### src/rtl/rng_sampler_if.sv
// Reader-side bundle for rng_sampler: word handshake plus sticky health/overflow status.
interface rng_sampler_if #(parameter int WIDTH = 64);
  logic             rd_req;
  logic             rd_ack;
  logic [WIDTH-1:0] rd_data;
  logic             rd_valid;
  logic             overflow;
  logic             stuck;
  logic             clr_err;

  modport master (output rd_req, clr_err, input rd_ack, rd_data, rd_valid, overflow, stuck);
  modport slave  (input rd_req, clr_err, output rd_ack, rd_data, rd_valid, overflow, stuck);
endinterface

### src/rtl/rng_sampler.sv
// Captures the slow RNG macro bit stream into clk_jbus, packs it LSB-first into words and
// serves them over a level req / one-cycle ack handshake. Define RNG_SAMPLER_VN_EN for von Neumann debiasing.
module rng_sampler #(
  parameter int WIDTH       = 64,
  parameter int SYNC_STAGES = 2,
  parameter int STUCK_LIM   = 32
) (
  input  logic         clk_jbus,
  input  logic         rst,
  input  logic         rng_clk,
  input  logic         rng_data,
  input  logic         en,
  rng_sampler_if.slave rd
);
  localparam int CNT_W = $clog2(WIDTH) + 1;
  localparam int RUN_W = $clog2(STUCK_LIM + 1);

  typedef enum logic [1:0] {IDLE, ACK, WAIT} rd_state_t;

  function automatic logic [RUN_W-1:0] run_sat_inc(input logic [RUN_W-1:0] r);
    if (r >= RUN_W'(STUCK_LIM)) return RUN_W'(STUCK_LIM);
    return r + 1'b1;
  endfunction

  logic [SYNC_STAGES-1:0] clk_meta_p0;
  logic [SYNC_STAGES-1:0] dat_meta_p0;
  logic                   clk_edge_p1;
  logic                   samp;
  logic                   samp_bit;
  logic                   accept;
  logic                   bit_vld;
  logic                   bit_val;

  // Stage 0: synchronisers, stage 1: rising-edge detect on synchronised rng_clk
  always_ff @(posedge clk_jbus or posedge rst) begin
    if (rst) begin
      clk_meta_p0 <= '0;
      dat_meta_p0 <= '0;
      clk_edge_p1 <= 1'b0;
    end else begin
      clk_meta_p0 <= {clk_meta_p0[SYNC_STAGES-2:0], rng_clk};
      dat_meta_p0 <= {dat_meta_p0[SYNC_STAGES-2:0], rng_data};
      clk_edge_p1 <= clk_meta_p0[SYNC_STAGES-1];
    end
  end

  assign samp     = clk_meta_p0[SYNC_STAGES-1] & ~clk_edge_p1;
  assign samp_bit = dat_meta_p0[SYNC_STAGES-1];
  assign accept   = samp & en;

`ifdef RNG_SAMPLER_VN_EN
  logic vn_pend;
  logic vn_first;

  // Pair accepted bits; a pause in en abandons a half-formed pair
  always_ff @(posedge clk_jbus or posedge rst) begin
    if (rst) begin
      vn_pend  <= 1'b0;
      vn_first <= 1'b0;
    end else if (!en) begin
      vn_pend <= 1'b0;
    end else if (accept) begin
      vn_pend <= ~vn_pend;
      if (!vn_pend) vn_first <= samp_bit;
    end
  end

  assign bit_vld = accept & vn_pend & (vn_first ^ samp_bit);
  assign bit_val = vn_first;
`else
  assign bit_vld = accept;
  assign bit_val = samp_bit;
`endif

  logic [WIDTH-1:0] shreg;
  logic [CNT_W-1:0] bit_cnt;
  logic [WIDTH-1:0] word_nxt;
  logic             word_done;

  assign word_nxt  = {bit_val, shreg[WIDTH-1:1]};
  assign word_done = bit_vld && (bit_cnt == CNT_W'(WIDTH - 1));

  // Stage 2: word accumulation
  always_ff @(posedge clk_jbus or posedge rst) begin
    if (rst) begin
      shreg   <= '0;
      bit_cnt <= '0;
    end else if (bit_vld) begin
      shreg   <= word_nxt;
      bit_cnt <= word_done ? '0 : bit_cnt + 1'b1;
    end
  end

  logic [RUN_W-1:0] run_cnt;
  logic [RUN_W-1:0] run_nxt;
  logic             last_bit;
  logic             stuck_set;

  // A bit arriving with clr_err starts a fresh run rather than continuing the cleared one
  always_comb begin
    run_nxt = run_cnt;
    if (accept) begin
      if (rd.clr_err || run_cnt == '0 || samp_bit != last_bit) run_nxt = RUN_W'(1);
      else                                                      run_nxt = run_sat_inc(run_cnt);
    end else if (rd.clr_err) begin
      run_nxt = '0;
    end
  end

  assign stuck_set = accept && (run_nxt == RUN_W'(STUCK_LIM));

  always_ff @(posedge clk_jbus or posedge rst) begin
    if (rst) begin
      run_cnt  <= '0;
      last_bit <= 1'b0;
    end else begin
      run_cnt <= run_nxt;
      if (accept) last_bit <= samp_bit;
    end
  end

  rd_state_t state;

  // Stage 3: holding register, read FSM and sticky flags
  always_ff @(posedge clk_jbus or posedge rst) begin
    if (rst) begin
      state       <= IDLE;
      rd.rd_ack   <= 1'b0;
      rd.rd_data  <= '0;
      rd.rd_valid <= 1'b0;
      rd.overflow <= 1'b0;
      rd.stuck    <= 1'b0;
    end else begin
      case (state)
        IDLE: if (rd.rd_req && rd.rd_valid) begin
          state     <= ACK;
          rd.rd_ack <= 1'b1;
        end
        ACK: begin
          state     <= WAIT;
          rd.rd_ack <= 1'b0;
        end
        WAIT: if (!rd.rd_req) state <= IDLE;
        default: begin
          state     <= IDLE;
          rd.rd_ack <= 1'b0;
        end
      endcase

      // The word being acked is consumed this cycle, so a coinciding completion refills instead of overflowing
      if (word_done && (!rd.rd_valid || state == ACK)) begin
        rd.rd_data  <= word_nxt;
        rd.rd_valid <= 1'b1;
      end else if (state == ACK) begin
        rd.rd_valid <= 1'b0;
      end

      if (word_done && rd.rd_valid && state != ACK) rd.overflow <= 1'b1;
      else if (rd.clr_err)                          rd.overflow <= 1'b0;

      if (stuck_set)        rd.stuck <= 1'b1;
      else if (rd.clr_err)  rd.stuck <= 1'b0;
    end
  end
endmodule

### src/flat_wrapper.sv
// flat-port wrapper written by rule: the top's interface ports become plain ports
module rng_sampler_flat 
#(
  parameter int WIDTH       = 64,
  parameter int SYNC_STAGES = 2,
  parameter int STUCK_LIM   = 32
)
  (clk_jbus, rst, rng_clk, rng_data, en, rd_rd_req, rd_clr_err, rd_rd_ack, rd_rd_data, rd_rd_valid, rd_overflow, rd_stuck);
  rng_sampler_if #(.WIDTH(WIDTH)) rd_i ();
  input  logic clk_jbus;
  input  logic rst;
  input  logic rng_clk;
  input  logic rng_data;
  input  logic en;
  input wire logic [$bits(rd_i.rd_req)-1:0] rd_rd_req;
  input wire logic [$bits(rd_i.clr_err)-1:0] rd_clr_err;
  output wire logic [$bits(rd_i.rd_ack)-1:0] rd_rd_ack;
  output wire logic [$bits(rd_i.rd_data)-1:0] rd_rd_data;
  output wire logic [$bits(rd_i.rd_valid)-1:0] rd_rd_valid;
  output wire logic [$bits(rd_i.overflow)-1:0] rd_overflow;
  output wire logic [$bits(rd_i.stuck)-1:0] rd_stuck;
  assign rd_i.rd_req = rd_rd_req;
  assign rd_i.clr_err = rd_clr_err;
  assign rd_rd_ack = rd_i.rd_ack;
  assign rd_rd_data = rd_i.rd_data;
  assign rd_rd_valid = rd_i.rd_valid;
  assign rd_overflow = rd_i.overflow;
  assign rd_stuck = rd_i.stuck;
  rng_sampler #(.WIDTH(WIDTH), .SYNC_STAGES(SYNC_STAGES), .STUCK_LIM(STUCK_LIM)) u_core (.clk_jbus(clk_jbus), .rst(rst), .rng_clk(rng_clk), .rng_data(rng_data), .en(en), .rd(rd_i));
endmodule
### config.mk
export PLATFORM = ihp-sg13g2
export DESIGN_NAME = rng_sampler_flat
export DESIGN_NICKNAME = d
export VERILOG_FILES = /design/src/rtl/rng_sampler_if.sv /design/src/rtl/rng_sampler.sv /design/src/flat_wrapper.sv
export SDC_FILE = /design/constraint.sdc
export NUM_CORES = 1
export LEC_CHECK = 0
export ABC_AREA = 1
export BUFFER_PORTS_ARGS = -buffer_cell sg13g2_buf_2
export CORE_ASPECT_RATIO = 1.25
export CORE_UTILIZATION = 35
export DETAILED_ROUTE_END_ITERATION = 7
export SETUP_SLACK_MARGIN = 0.15
export SLEW_MARGIN = 10
export SYNTH_ARGS = -nofsm -noshare
export SYNTH_HDL_FRONTEND = slang
export SYNTH_SLANG_ARGS = --single-unit
### constraint.sdc
create_clock -name clk_jbus -period 3.95 [get_ports clk_jbus]
set_input_delay 0.395 -clock clk_jbus [delete_from_list [all_inputs] [get_ports clk_jbus]]
set_output_delay 0.395 -clock clk_jbus [all_outputs]
set_load 0.02 [all_outputs]
* Yosys cells after proc, flatten, opt, wreduce, memory -nomap -nowiden *
Cells that the tools add are included.

cells by class
  add/sub/neg operators = 2
  order comparisons = 1
  equal/unequal tests = 8
  multiplexer cells = 19
  bitwise logic cells = 4
  reductions and logical operators = 17

operators with widths
  operator               number
  $mux W6                5
  $mux W1                9
  $add A7 B1 Y7 const B  1
  $eq A7 B6 Y1 const B   1
  $mux W7                1
  $add A6 B1 Y6 const B  1
  $eq A6 B6 Y1 const B   1
  $ge A6 B6 Y1 const B   1
  $logic_and A1 B1 Y1    6
  $logic_not A6 Y1       1
  $pmux W2 S3            1
  $reduce_bool A2 Y1     3
  $mux W2                2
  $ne A2 B1 Y1 const B   2
  $reduce_and A2 Y1      2
  $logic_or A1 B1 Y1     3
  $and A1 B1 Y1          2
  $eq A2 B1 Y1 const B   1
  $eq A2 B2 Y1 const B   1
  $logic_not A2 Y1       1
  $ne A2 B2 Y1 const B   1
  $not A1 Y1             2
  $pmux W1 S2            1
  $logic_not A1 Y1       1
  $ne A1 B1 Y1           1

word-level totals
  bits in registers = 153
  word-level logic and storage cells = 64

* Depth between registers and ports, before layout *
Gate-level depths: netlist of the first run.

  depth after elaboration = 11
  mapped depth = 9
  gate-level depth less buffers = 8

* Least setup slack after synthesis of the first run *
OpenSTA, ideal clock, no wires.

  path kind = input port to flip-flop
  start = in en
  end = reg u_core.rd.rd_data[63] (netlist name)
  library setup time = 117 ps
  data arrival time = 1,028 ps
  data required time = 3,833 ps
  setup slack = 2,805 ps
  stages on the path = 7
  buffers on the path = 2
  path through = nand3_1 -> nor2_1 -> nand3_1 -> buf_8 -> buf_16 -> nor2_2 -> nor2_2

between the ends
  cells in the longest elaborated chain, start to end = 3

ends and longest elaborated chain
  element              line                text
  from (decl)          flat_wrapper.sv:14  input logic en;
  $and A1 B1 Y1        rng_sampler.sv:49   assign accept = samp & en;
  $logic_and A1 B1 Y1  rng_sampler.sv:81   assign word_done = bit_vld && (bit_cnt == CNT_W'(WIDTH - 1));
  $logic_and A1 B1 Y1  rng_sampler.sv:151  if (word_done && (!rd.rd_valid || state == ACK)) begin

Every way passes these cells.
A chain may end at the register's enable or synchronous reset.

* Worst setup path after layout of the first run *
  start = reg u_core.clk_edge_p1
  end = reg u_core.rd.rd_data[28] (netlist name)

between the ends
  cells in the longest elaborated chain, start to end = 5

ends and longest elaborated chain
  element                 line                text
  from (decl)             rng_sampler.sv:27   logic clk_edge_p1;
  from (signal assigned)  rng_sampler.sv:43   clk_edge_p1 <= clk_meta_p0[SYNC_STAGES-1];
  $not A1 Y1              rng_sampler.sv:47   assign samp = clk_meta_p0[SYNC_STAGES-1] & ~clk_edge_p1;
  $and A1 B1 Y1           rng_sampler.sv:47
  $and A1 B1 Y1           rng_sampler.sv:49
  $logic_and A1 B1 Y1     rng_sampler.sv:81
  $logic_and A1 B1 Y1     rng_sampler.sv:151

Every way passes these cells.

==> impl_metrics.yaml, run 1 <==
grt:
  overflow: 0
  antenna_found_initial: 0
  grt_usage: 0.0521
  grt_max_degree: 17
  first_global_vias: 4255
  grt_pass1_wl_um: 28700
drt:
  firstDrtPassIters: 4
  wl_metal3_um: 7380
  vias_per_cell: 5.74
  metal4_length_um: 153
  ant_nets: 0
  drt-total-wl_um: 18300
  dr_total_vias: 3923
  wl_metal2_um: 10700
  wl_per_cell_um: 26.7
  drc: 0
  drt_iter0_markers: 139
critical_path:
  start_kind: "register"
  required_ns: 4.20
  slowest_stage: "nand3_1"
  path_cells: "inv_2, nand3_1, nor2_1, nand3_1, buf_1, buf_1, buf_1, nor2_2, nor2_2"
  rrSetupSlack_ns: 2.07
  crit_path_max_fanout: 7
  crit_top_cell: "buf_1"
  critPathMaxStageDelay_ns: 0.32
  cp.arrival_ns: 2.13
  r2r_end: "u_core.rd.rd_data[28]$_DFFE_PP0P_"
  crit_type: "reg -> reg"
  r2r_cells: 9
  crit_start: "u_core.clk_edge_p1$_DFF_PP0_"
  reg2reg_from: "u_core.clk_edge_p1$_DFF_PP0_"
  endpoint_kind: "register"
place:
  dp_hpwl_um: 13500
  place_congestion: 0.483
  portBuffers: 74
  dp_slack_ns: 1.81
  dp_cells: 625
power:
  clockPowerShare: 0.423
  p_sw_frac: 0.154
  comb_power_share: 0.031
  switching_power_mw: 0.629
  power.internal_mw: 3.45
  powerDensity_nw_per_um2: 292
  irDropWorstVdd_mv: 1.80
  p_seq_frac: 0.546
  leakagePower_nw: 1340
logic_synthesis:
  ys_warn_count: 1
  yosysTopAreaCell: "dfrbpq_1"
  syn_inst: 520
  ys_seq_area_frac: 0.616
  synth_common_cells: "nor2_2 (182), dfrbpq_1 (151), mux2_1 (61), nor2_1 (27), nand2_1 (21)"
  post-synth-top-count-cell: "nor2_2"
  postSynthAreaPerCell_sq_um: 23.1
  synth_fp_nets: 527
  synth_ff_type: "dfrbpq_1"
  synth_cell_types: 25
  ys_ff_latch: 151
  synth_area_sq_um: 12000
  synth_top_area_share: 0.616
  synth.area.top_cells: "dfrbpq_1 (62%), nor2_2 (17%), mux2_1 (9.2%)"
run_status:
  status: "complete, but fails checks"
  violations: "max-fanout violations"
sta:
  finalHoldViolations: 0
  fin_ws_ns: 2.07
  setup_viol: 0
  min_period_ns: 1.88
  worstMarginPinSlew_ns: 0.316
  final.setup_skew_ns: 0.0168
  setup_tns_ns: 0
  rsz0062_at_grt: "false"
  finalCritPeriodShare: 0.476
  drv_fanout: 1
  fmax_ghz: 0.532
  maxSlewViolCount: 0
  maxSlewHeadroom: 0.874
clock_tree:
  clockBufferDepth: 3
  cts_buffers: 49
  cts_tree: "built"
  clk_latency_ns: 0.38
  cts.sinks: 151
  clk_pin_slew_ns: 0.02
  cts-resized-gates: 0
  clockRootBuffer: "buf_8"
  htree_levels: 5
  cts_hold_buf: 0
  cts_setup_buffers: 0
final_layout:
  regArea_sq_um: 7400
  multiInputGateArea_sq_um: 3840
  utilization: 0.414
  layout-drive-gt1-share: 0.458
  diodes: 0
  layout.nets: 683
  area_growth_pct: 16.2
  fin_cells: 683
  n_fill_cell: 2017
die:
  die_h_um: 242
  placementRows: 54
  initial_core_util: 0.356
  coreArea_sq_um: 33700
  taps: 0
  die_area_sq_um: 48600
  die_w_um: 201
  num_io_pins: 75
min_path:
  min_path_type: "in -> reg"
  hold_path_end: "u_core.dat_meta_p0[0]$_DFF_PP0_"
  hold_depth: 1
  min-delay-start: "rng_data"
job:
  max_cap_violations: 0
placed cells by master (no fill, tap or decap):
cell	netlist	final
nand2b_1	2	2
nor2b_1	3	3
nand2_2	1	1
buf_4	1	1
xor2_1	1	1
nor3_2	2	2
nor2_2	182	182
nand3b_1	1	1
buf_16	12	16
nand2_1	21	21
buf_2	6	74
xnor2_1	4	4
a21oi_1	5	5
a21o_1	1	1
mux2_1	61	61
nor2b_2	1	1
inv_2	3	3
nand3_1	11	11
nor2_1	27	27
dfrbpq_1	151	151
nor3_1	3	3
buf_1	1	52
inv_1	14	23
o21ai_1	4	4
buf_8	2	33
logic make-up after synthesis:
logic type / share of synthesized area
simple gates: 0.214
flops: 0.616
mux: 0.0922
buf+inv: 0.0638
compound gates: 0.00786
xor+xnor: 0.00604
state kept, by name, summed over array words and instances, names as in the netlist:
signal,count
u_core.rd.stuck,1
u_core.rd.rd_valid,1
u_core.state,2
u_core.last_bit,1
u_core.run_cnt,6
u_core.rd.rd_ack,1
u_core.shreg,62
u_core.dat_meta_p0,2
u_core.clk_meta_p0,2
u_core.clk_edge_p1,1
u_core.rd.rd_data,64
u_core.bit_cnt,7
u_core.rd.overflow,1
metal layers:
metal / part of all wire / track usage / vias to the layer above
Metal1: - / - / 2107
Metal2: 0.59 / 0.138 / 1783
Metal3: 0.40 / 0.0766 / 33
Metal4: 0.0084 / 0 / 0
Metal5: 0 / 0 / -
area by class of cell:
cell class                      count  area share
Clock buffer                       49       0.108
Clock inverter                      9     0.00351
Inverter                           17     0.00702
Multi-Input combinational cell    330       0.275
Sequential cell                   151       0.530
Timing Repair Buffer              127      0.0762
power by group through the flow:
stage | registers, mW | logic [mW] | clock network (mW)
5_1_grt | 2.24 | 0.141 | 1.83
3_5_place_dp | 2.25 | 0.128 | 0
2_1_floorplan | 2.25 | 0.0900 | 0
4_1_cts | 2.23 | 0.129 | 1.75
3_3_place_gp | 2.24 | 0.125 | 0
6_report | 2.23 | 0.127 | 1.72
worst max-delay path by stage:
stage / to / slack (ns)
floorplan: u_core.bit_cnt[0]$_DFFE_PP0P_ / 0.77
global placement: u_core.rd.rd_data[28]$_DFFE_PP0P_ / 1.86
detailed placement: u_core.rd.rd_data[28]$_DFFE_PP0P_ / 1.81
CTS: u_core.rd.rd_data[28]$_DFFE_PP0P_ / 2.09
global route: u_core.rd.rd_data[28]$_DFFE_PP0P_ / 1.88
finish: u_core.rd.rd_data[28]$_DFFE_PP0P_ / 2.07
worst max-delay path: cells and delay by family, from the launching register on:
kind | cells | cell delay (ns)
simple gates | 5 | 0.91
buf+inv | 4 | 0.69
flops | 1 | 0.17
metrics by stage:
stage	hold WS [ns]	cell area (sq um)	power [mW]
floorplan	0.184	12000	2.34
finish	0.122	14000	4.08
CTS	0.104	14000	4.11
global route	0.106	14000	4.21
detailed placement	0.184	12400	2.37
global placement	0.184	12400	2.37
No activity file was read; power rests on OpenSTA's default activity.
==> run 2: changes to the inputs <==
==> constraint.sdc (replaced) <==
create_clock -name clk_jbus -period 1.8 [get_ports clk_jbus]
set_input_delay 0.18 -clock clk_jbus [delete_from_list [all_inputs] [get_ports clk_jbus]]
set_output_delay 0.18 -clock clk_jbus [all_outputs]
set_load 0.02 [all_outputs]
==> run 2 against run 1 <==
  * The flow still finishes with violations (max-fanout violations)
  * Via count is essentially flat
  * First-iteration DRC count up 42%
  * Flip-flop and latch count stayed put
  * Non-clock buffer count up 9
  * Highest routed layer unchanged
  * Global-route usage is 0.11 points higher
  * Clock power is 120% higher
  * Clock skew decreased by 0.0063 ns
  * Die area unchanged
==> impl_metrics.yaml, run 2 (synthesis results as in run 1) <==
die:
  num_io_pins: 75
  placementRows: 54
  initial_core_util: 0.356
  die_w_um: 201
  die_h_um: 242
  die_area_sq_um: 48600
  taps: 0
  coreArea_sq_um: 33700
place:
  place_congestion: 0.475
  dp_cells: 631
  dp_hpwl_um: 13700
  dp_slack_ns: 0.246
  portBuffers: 74
power:
  leakagePower_nw: 1330
  powerDensity_nw_per_um2: 634
  p_seq_frac: 0.544
  power.internal_mw: 7.58
  comb_power_share: 0.032
  irDropWorstVdd_mv: 6.61
  switching_power_mw: 1.40
  clockPowerShare: 0.424
  p_sw_frac: 0.156
final_layout:
  area_growth_pct: 17.9
  layout.nets: 692
  utilization: 0.420
  regMostFlops: "u_core.rd.rd_data"
  largest_reg_flops: 64
  final_cell_mix: "nor2_2 (182), dfrbpq_1 (151), buf_2 (80), mux2_1 (61), buf_1 (45)"
  reg_top3: "u_core.rd.rd_data (64), u_core.shreg (62), u_core.bit_cnt (7)"
  fin_cells: 692
  final_common_cell: "nor2_2"
  diodes: 0
  layout-drive-gt1-share: 0.473
  n_fill_cell: 1992
critical_path:
  crit_path_max_fanout: 8
  rrSetupSlack_ns: 0.32
  endpoint_kind: "register"
  required_ns: 2.05
  crit_type: "reg -> reg"
  cp.arrival_ns: 1.73
  start_kind: "register"
sta:
  drv_fanout: 1
  fin_ws_ns: 0.323
  fmax_ghz: 0.677
  maxSlewViolCount: 0
  setup_viol: 0
  finalCritPeriodShare: 0.821
  maxSlewHeadroom: 0.895
  rsz0062_at_grt: "false"
  finalHoldViolations: 0
  min_period_ns: 1.48
  setup_tns_ns: 0
  final.setup_skew_ns: 0.0105
  worstMarginPinSlew_ns: 0.264
drt:
  wl_metal2_um: 10700
  wl_per_cell_um: 26.6
  drc: 0
  ant_nets: 0
  wl_metal3_um: 7450
  drt_iter0_markers: 197
  firstDrtPassIters: 4
  vias_per_cell: 5.67
  drt-total-wl_um: 18400
  dr_total_vias: 3921
  metal4_length_um: 274
run_status:
  status: "complete, but fails checks"
  violations: "max-fanout violations"
clock_tree:
  clockBufferDepth: 3
  cts_buffers: 49
  clk_pin_slew_ns: 0.03
  htree_levels: 5
  cts_setup_buffers: 0
  clk_latency_ns: 0.37
  cts.sinks: 151
  cts_tree: "built"
  clockRootBuffer: "buf_8"
grt:
  grt_max_degree: 17
  antenna_found_initial: 0
  first_global_vias: 4436
  grt_usage: 0.0533
  grt_pass1_wl_um: 29500
  overflow: 0
job:
  max_cap_violations: 0
min_path:
  min_path_type: "in -> async"
run 2: cell types whose count changed in the layout (fill, tap and decap cells not counted):
| cell | before | now |
|---|---|---|
| buf_1 | 52 | 45 |
| buf_2 | 74 | 80 |
| buf_4 | 1 | 3 |
| buf_8 | 33 | 38 |
| dlygate4sd3_1 | 0 | 3 |
| inv_1 | 23 | 22 |
| inv_4 | 0 | 1 |
run 2: power groups by stage:
stage | Sequential [mW] | Combinational, mW | Clock, mW
global route | 4.91 | 0.319 | 4.04
CTS | 4.89 | 0.292 | 3.86
detailed placement | 4.93 | 0.286 | 0
floorplan | 4.91 | 0.198 | 0
finish | 4.89 | 0.287 | 3.80
global placement | 4.92 | 0.273 | 0
run 2: path summary, 6_finish.rpt:
| path | from | endpoint | depth (start not counted) |
|---|---|---|---|
| setup reg to reg | u_core.clk_meta_p0[1]$_DFF_PP0_ | u_core.rd.rd_data[38]$_DFFE_PP0P_ | 7 |
| max in group asynchronous | rst | u_core.rd.rd_data[60]$_DFFE_PP0P_ | 5 |
| setup / recovery | u_core.clk_meta_p0[1]$_DFF_PP0_ | u_core.rd.rd_data[38]$_DFFE_PP0P_ | 7 |
| hold / removal | rst | u_core.shreg[56]$_DFFE_PP0P_ | 2 |
| hold reg to reg | u_core.clk_meta_p0[0]$_DFF_PP0_ | u_core.clk_meta_p0[1]$_DFF_PP0_ | 0 |
| min in group clk_jbus | rd_clr_err | u_core.run_cnt[3]$_DFF_PP0_ | 4 |
run 2: cell type report:
class,count,area (sq um),area share
Sequential cell,151,7400,0.522
Multi-Input combinational cell,330,3840,0.271
Clock buffer,49,1500,0.106
Timing Repair Buffer,136,1260,0.0892
Inverter,17,103,0.00730
Clock inverter,9,49.0,0.00346
run 2: metal layers:
metal	up-vias	part of all wire	GRT usage
Metal1	2130	-	-
Metal2	1745	0.58	0.139
Metal3	46	0.40	0.0790
Metal4	0	0.015	0.00145
Metal5	-	0	0
run 2: metrics by stage:
step	hold slack, ns	power, mW	cell area [sq um]
2_1_floorplan	0.184	5.10	12000
3_3_place_gp	0.191	5.19	12600
5_1_grt	0.0413	9.26	14200
6_report	0.0641	8.98	14200
3_5_place_dp	0.190	5.21	12600
4_1_cts	0.0285	9.05	14200
run 2: worst max-delay path: stages (launching register included):
cell and delay [ns]:
dfrbpq_1 0.18, nand3_1 0.24, nor2_1 0.16, nand3_1 0.16, buf_1 0.22, buf_1 0.24
nor2_2 0.10, nor2_2 0.05
run 2: what timing repair did:
action	CTS	global route
resized for setup	0	0
hold buffers	3	0
hold endpoints to repair	4	0
==> run 3: changes to the inputs <==
==> constraint.sdc (replaced) <==
create_clock -name clk_jbus -period 1.2 [get_ports clk_jbus]
set_input_delay 0.12 -clock clk_jbus [delete_from_list [all_inputs] [get_ports clk_jbus]]
set_output_delay 0.12 -clock clk_jbus [all_outputs]
set_load 0.02 [all_outputs]
==> run 3 against run 2 <==
  * Maximum frequency rose by 29%
  * Critical path depth grew 3
  * Power grew 50%
  * Critical endpoint is now u_core.rd.rd_data[46]$_DFFE_PP0P_
  * The run still ends with max-fanout violations unresolved
==> impl_metrics.yaml, run 3 (synthesis results as in run 1) <==
clock_tree:
  clockBufferDepth: 3
  cts.sinks: 151
  cts_tree: "built"
  cts_buffers: 49
  clockRootBuffer: "buf_8"
  clk_latency_ns: 0.37
  clk_pin_slew_ns: 0.03
  htree_levels: 5
critical_path:
  path_cells: "inv_2, nand3_1, nor2_2, nand2_2, nor2b_2, buf_2, buf_8, buf_16, nor2_2, nor2_2"
  cp_top_family: "simple AND/OR/NAND/NOR gates"
  crit_top_cell: "nor2_2"
  slowest_stage: "dfrbpq_1"
  crit_type: "reg -> reg"
  start_kind: "register"
  cp.arrival_ns: 1.40
  required_ns: 1.45
  endpoint_kind: "register"
  rrSetupSlack_ns: 0.06
  cp_num_buf_inv: 4
  crit_path_max_fanout: 8
  critPathMaxStageDelay_ns: 0.17
drt:
  wl_metal3_um: 7390
  wl_metal2_um: 10500
  drt_iter0_markers: 142
  wl_per_cell_um: 25.1
  vias_per_cell: 5.51
  drt-total-wl_um: 18000
  firstDrtPassIters: 4
  dr_total_vias: 3949
  drc: 0
  ant_nets: 0
  metal4_length_um: 107
sta:
  rsz0062_at_grt: "true"
  worstMarginPinSlew_ns: 0.221
  finalHoldViolations: 0
  maxSlewViolCount: 0
  drv_fanout: 1
  finalCritPeriodShare: 0.953
  final.setup_skew_ns: 0.0120
  setup_tns_ns: 0
  maxSlewHeadroom: 0.912
  min_period_ns: 1.14
  fmax_ghz: 0.875
  hold_slack_ns: 0.0895
  setup_viol: 0
grt:
  metal3_usage: 0.0782
  antenna_found_initial: 0
  grt_max_degree: 17
  grt_pass1_wl_um: 28900
  top_usage_layer: "Metal2"
  overflow: 0
  use_metal2: 0.134
  grt_usage: 0.0518
  first_global_vias: 4435
  grt_use_metal4: 0
run_status:
  violations: "max-fanout violations"
  status: "complete, but fails checks"
power:
  irDropWorstVdd_mv: 14.1
  power.internal_mw: 11.4
  leakagePower_nw: 1300
  p_seq_frac: 0.545
  powerDensity_nw_per_um2: 898
  clockPowerShare: 0.419
  comb_power_share: 0.036
  p_sw_frac: 0.153
  switching_power_mw: 2.05
  p_total_mw: 13.5
place:
  portBuffers: 74
  place_congestion: 0.473
  dp_hpwl_um: 13200
  placed_area_sq_um: 12700
  dp_cells: 640
final_layout:
  stdcell_area_sq_um: 15000
  reg_top3: "u_core.rd.rd_data (64), u_core.shreg (62), u_core.bit_cnt (7)"
  n_fill_cell: 1953
  final_cell_mix: "nor2_2 (191), dfrbpq_1 (150), buf_2 (91), mux2_1 (61), buf_8 (51)"
  diodes: 0
  fin_cells: 717
  area_growth_pct: 24.8
  layout.nets: 717
  largest_reg_flops: 64
  regArea_sq_um: 7400
  layout-drive-gt1-share: 0.522
  multiInputGateArea_sq_um: 3880
  regMostFlops: "u_core.rd.rd_data"
  final_common_cell: "nor2_2"
job:
  max_cap_violations: 0
die:
  placementRows: 54
  num_io_pins: 75
  die_area_sq_um: 48600
  taps: 0
  initial_core_util: 0.356
  die_w_um: 201
  die_h_um: 242
  coreArea_sq_um: 33700
min_path:
  min_path_type: "in -> async"
-- run 3: what timing repair did --
action,CTS,global route
hold buffers,4,0
setup endpoints to repair,109,94
hold endpoints to repair,7,0
resized for setup,33,37
pin swaps,5,17
setup buffers,7,8
-- run 3: worst paths after layout --
kind,from,end,depth (start not counted)
max in group asynchronous,rst,u_core.rd.rd_valid$_DFFE_PP0P_,4
max,u_core.clk_edge_p1$_DFF_PP0_,u_core.rd.rd_data[46]$_DFFE_PP0P_,10
min in group clk_jbus,en,u_core.bit_cnt[2]$_DFFE_PP0P_,5
min,rst,u_core.shreg[52]$_DFFE_PP0P_,3
min reg2reg,u_core.clk_meta_p0[0]$_DFF_PP0_,u_core.clk_meta_p0[1]$_DFF_PP0_,0
max reg2reg,u_core.clk_edge_p1$_DFF_PP0_,u_core.rd.rd_data[46]$_DFFE_PP0P_,10
-- run 3: layout make-up --
type                    instances  area share
clock buffers                  49       0.100
repair buffers                161       0.136
flip-flops and latches        151       0.494
clock inverters                 9     0.00327
inverters                      17     0.00690
multi-input cells             330       0.259
-- run 3: worst register-to-register path, stage delays in order (launching register included) --
cell	delay, ns
dfrbpq_1	0.17
inv_2	0.02
nand3_1	0.13
nor2_2	0.12
nand2_2	0.08
nor2b_2	0.13
buf_2	0.12
buf_8	0.09
buf_16	0.08
nor2_2	0.03
nor2_2	0.05
-- run 3: per-stage QoR --
stage / worst slack [ns] / util
6_report: 0.0565 / 0.445
2_1_floorplan: 0.214 / -
3_3_place_gp: 0.0357 / 0.377
4_1_cts: 0.0642 / 0.435
3_5_place_dp: 0.0167 / 0.377
5_1_grt: -0.0189 / 0.445
-- run 3: power groups by stage --
stage          Clock (mW)  Combinational [mW]  Sequential [mW]
6_report             5.64               0.484             7.34
5_1_grt              5.97               0.537             7.36
4_1_cts              5.73               0.472             7.34
3_5_place_dp            0               0.459             7.39
3_3_place_gp            0               0.440             7.38
2_1_floorplan           0               0.297             7.36
-- run 3: per-layer routing --
layer / vias to the layer above / part of all wire
Metal5: - / 0
Metal3: 28 / 0.41
Metal1: 2183 / -
Metal2: 1738 / 0.58
Metal4: 0 / 0.0059
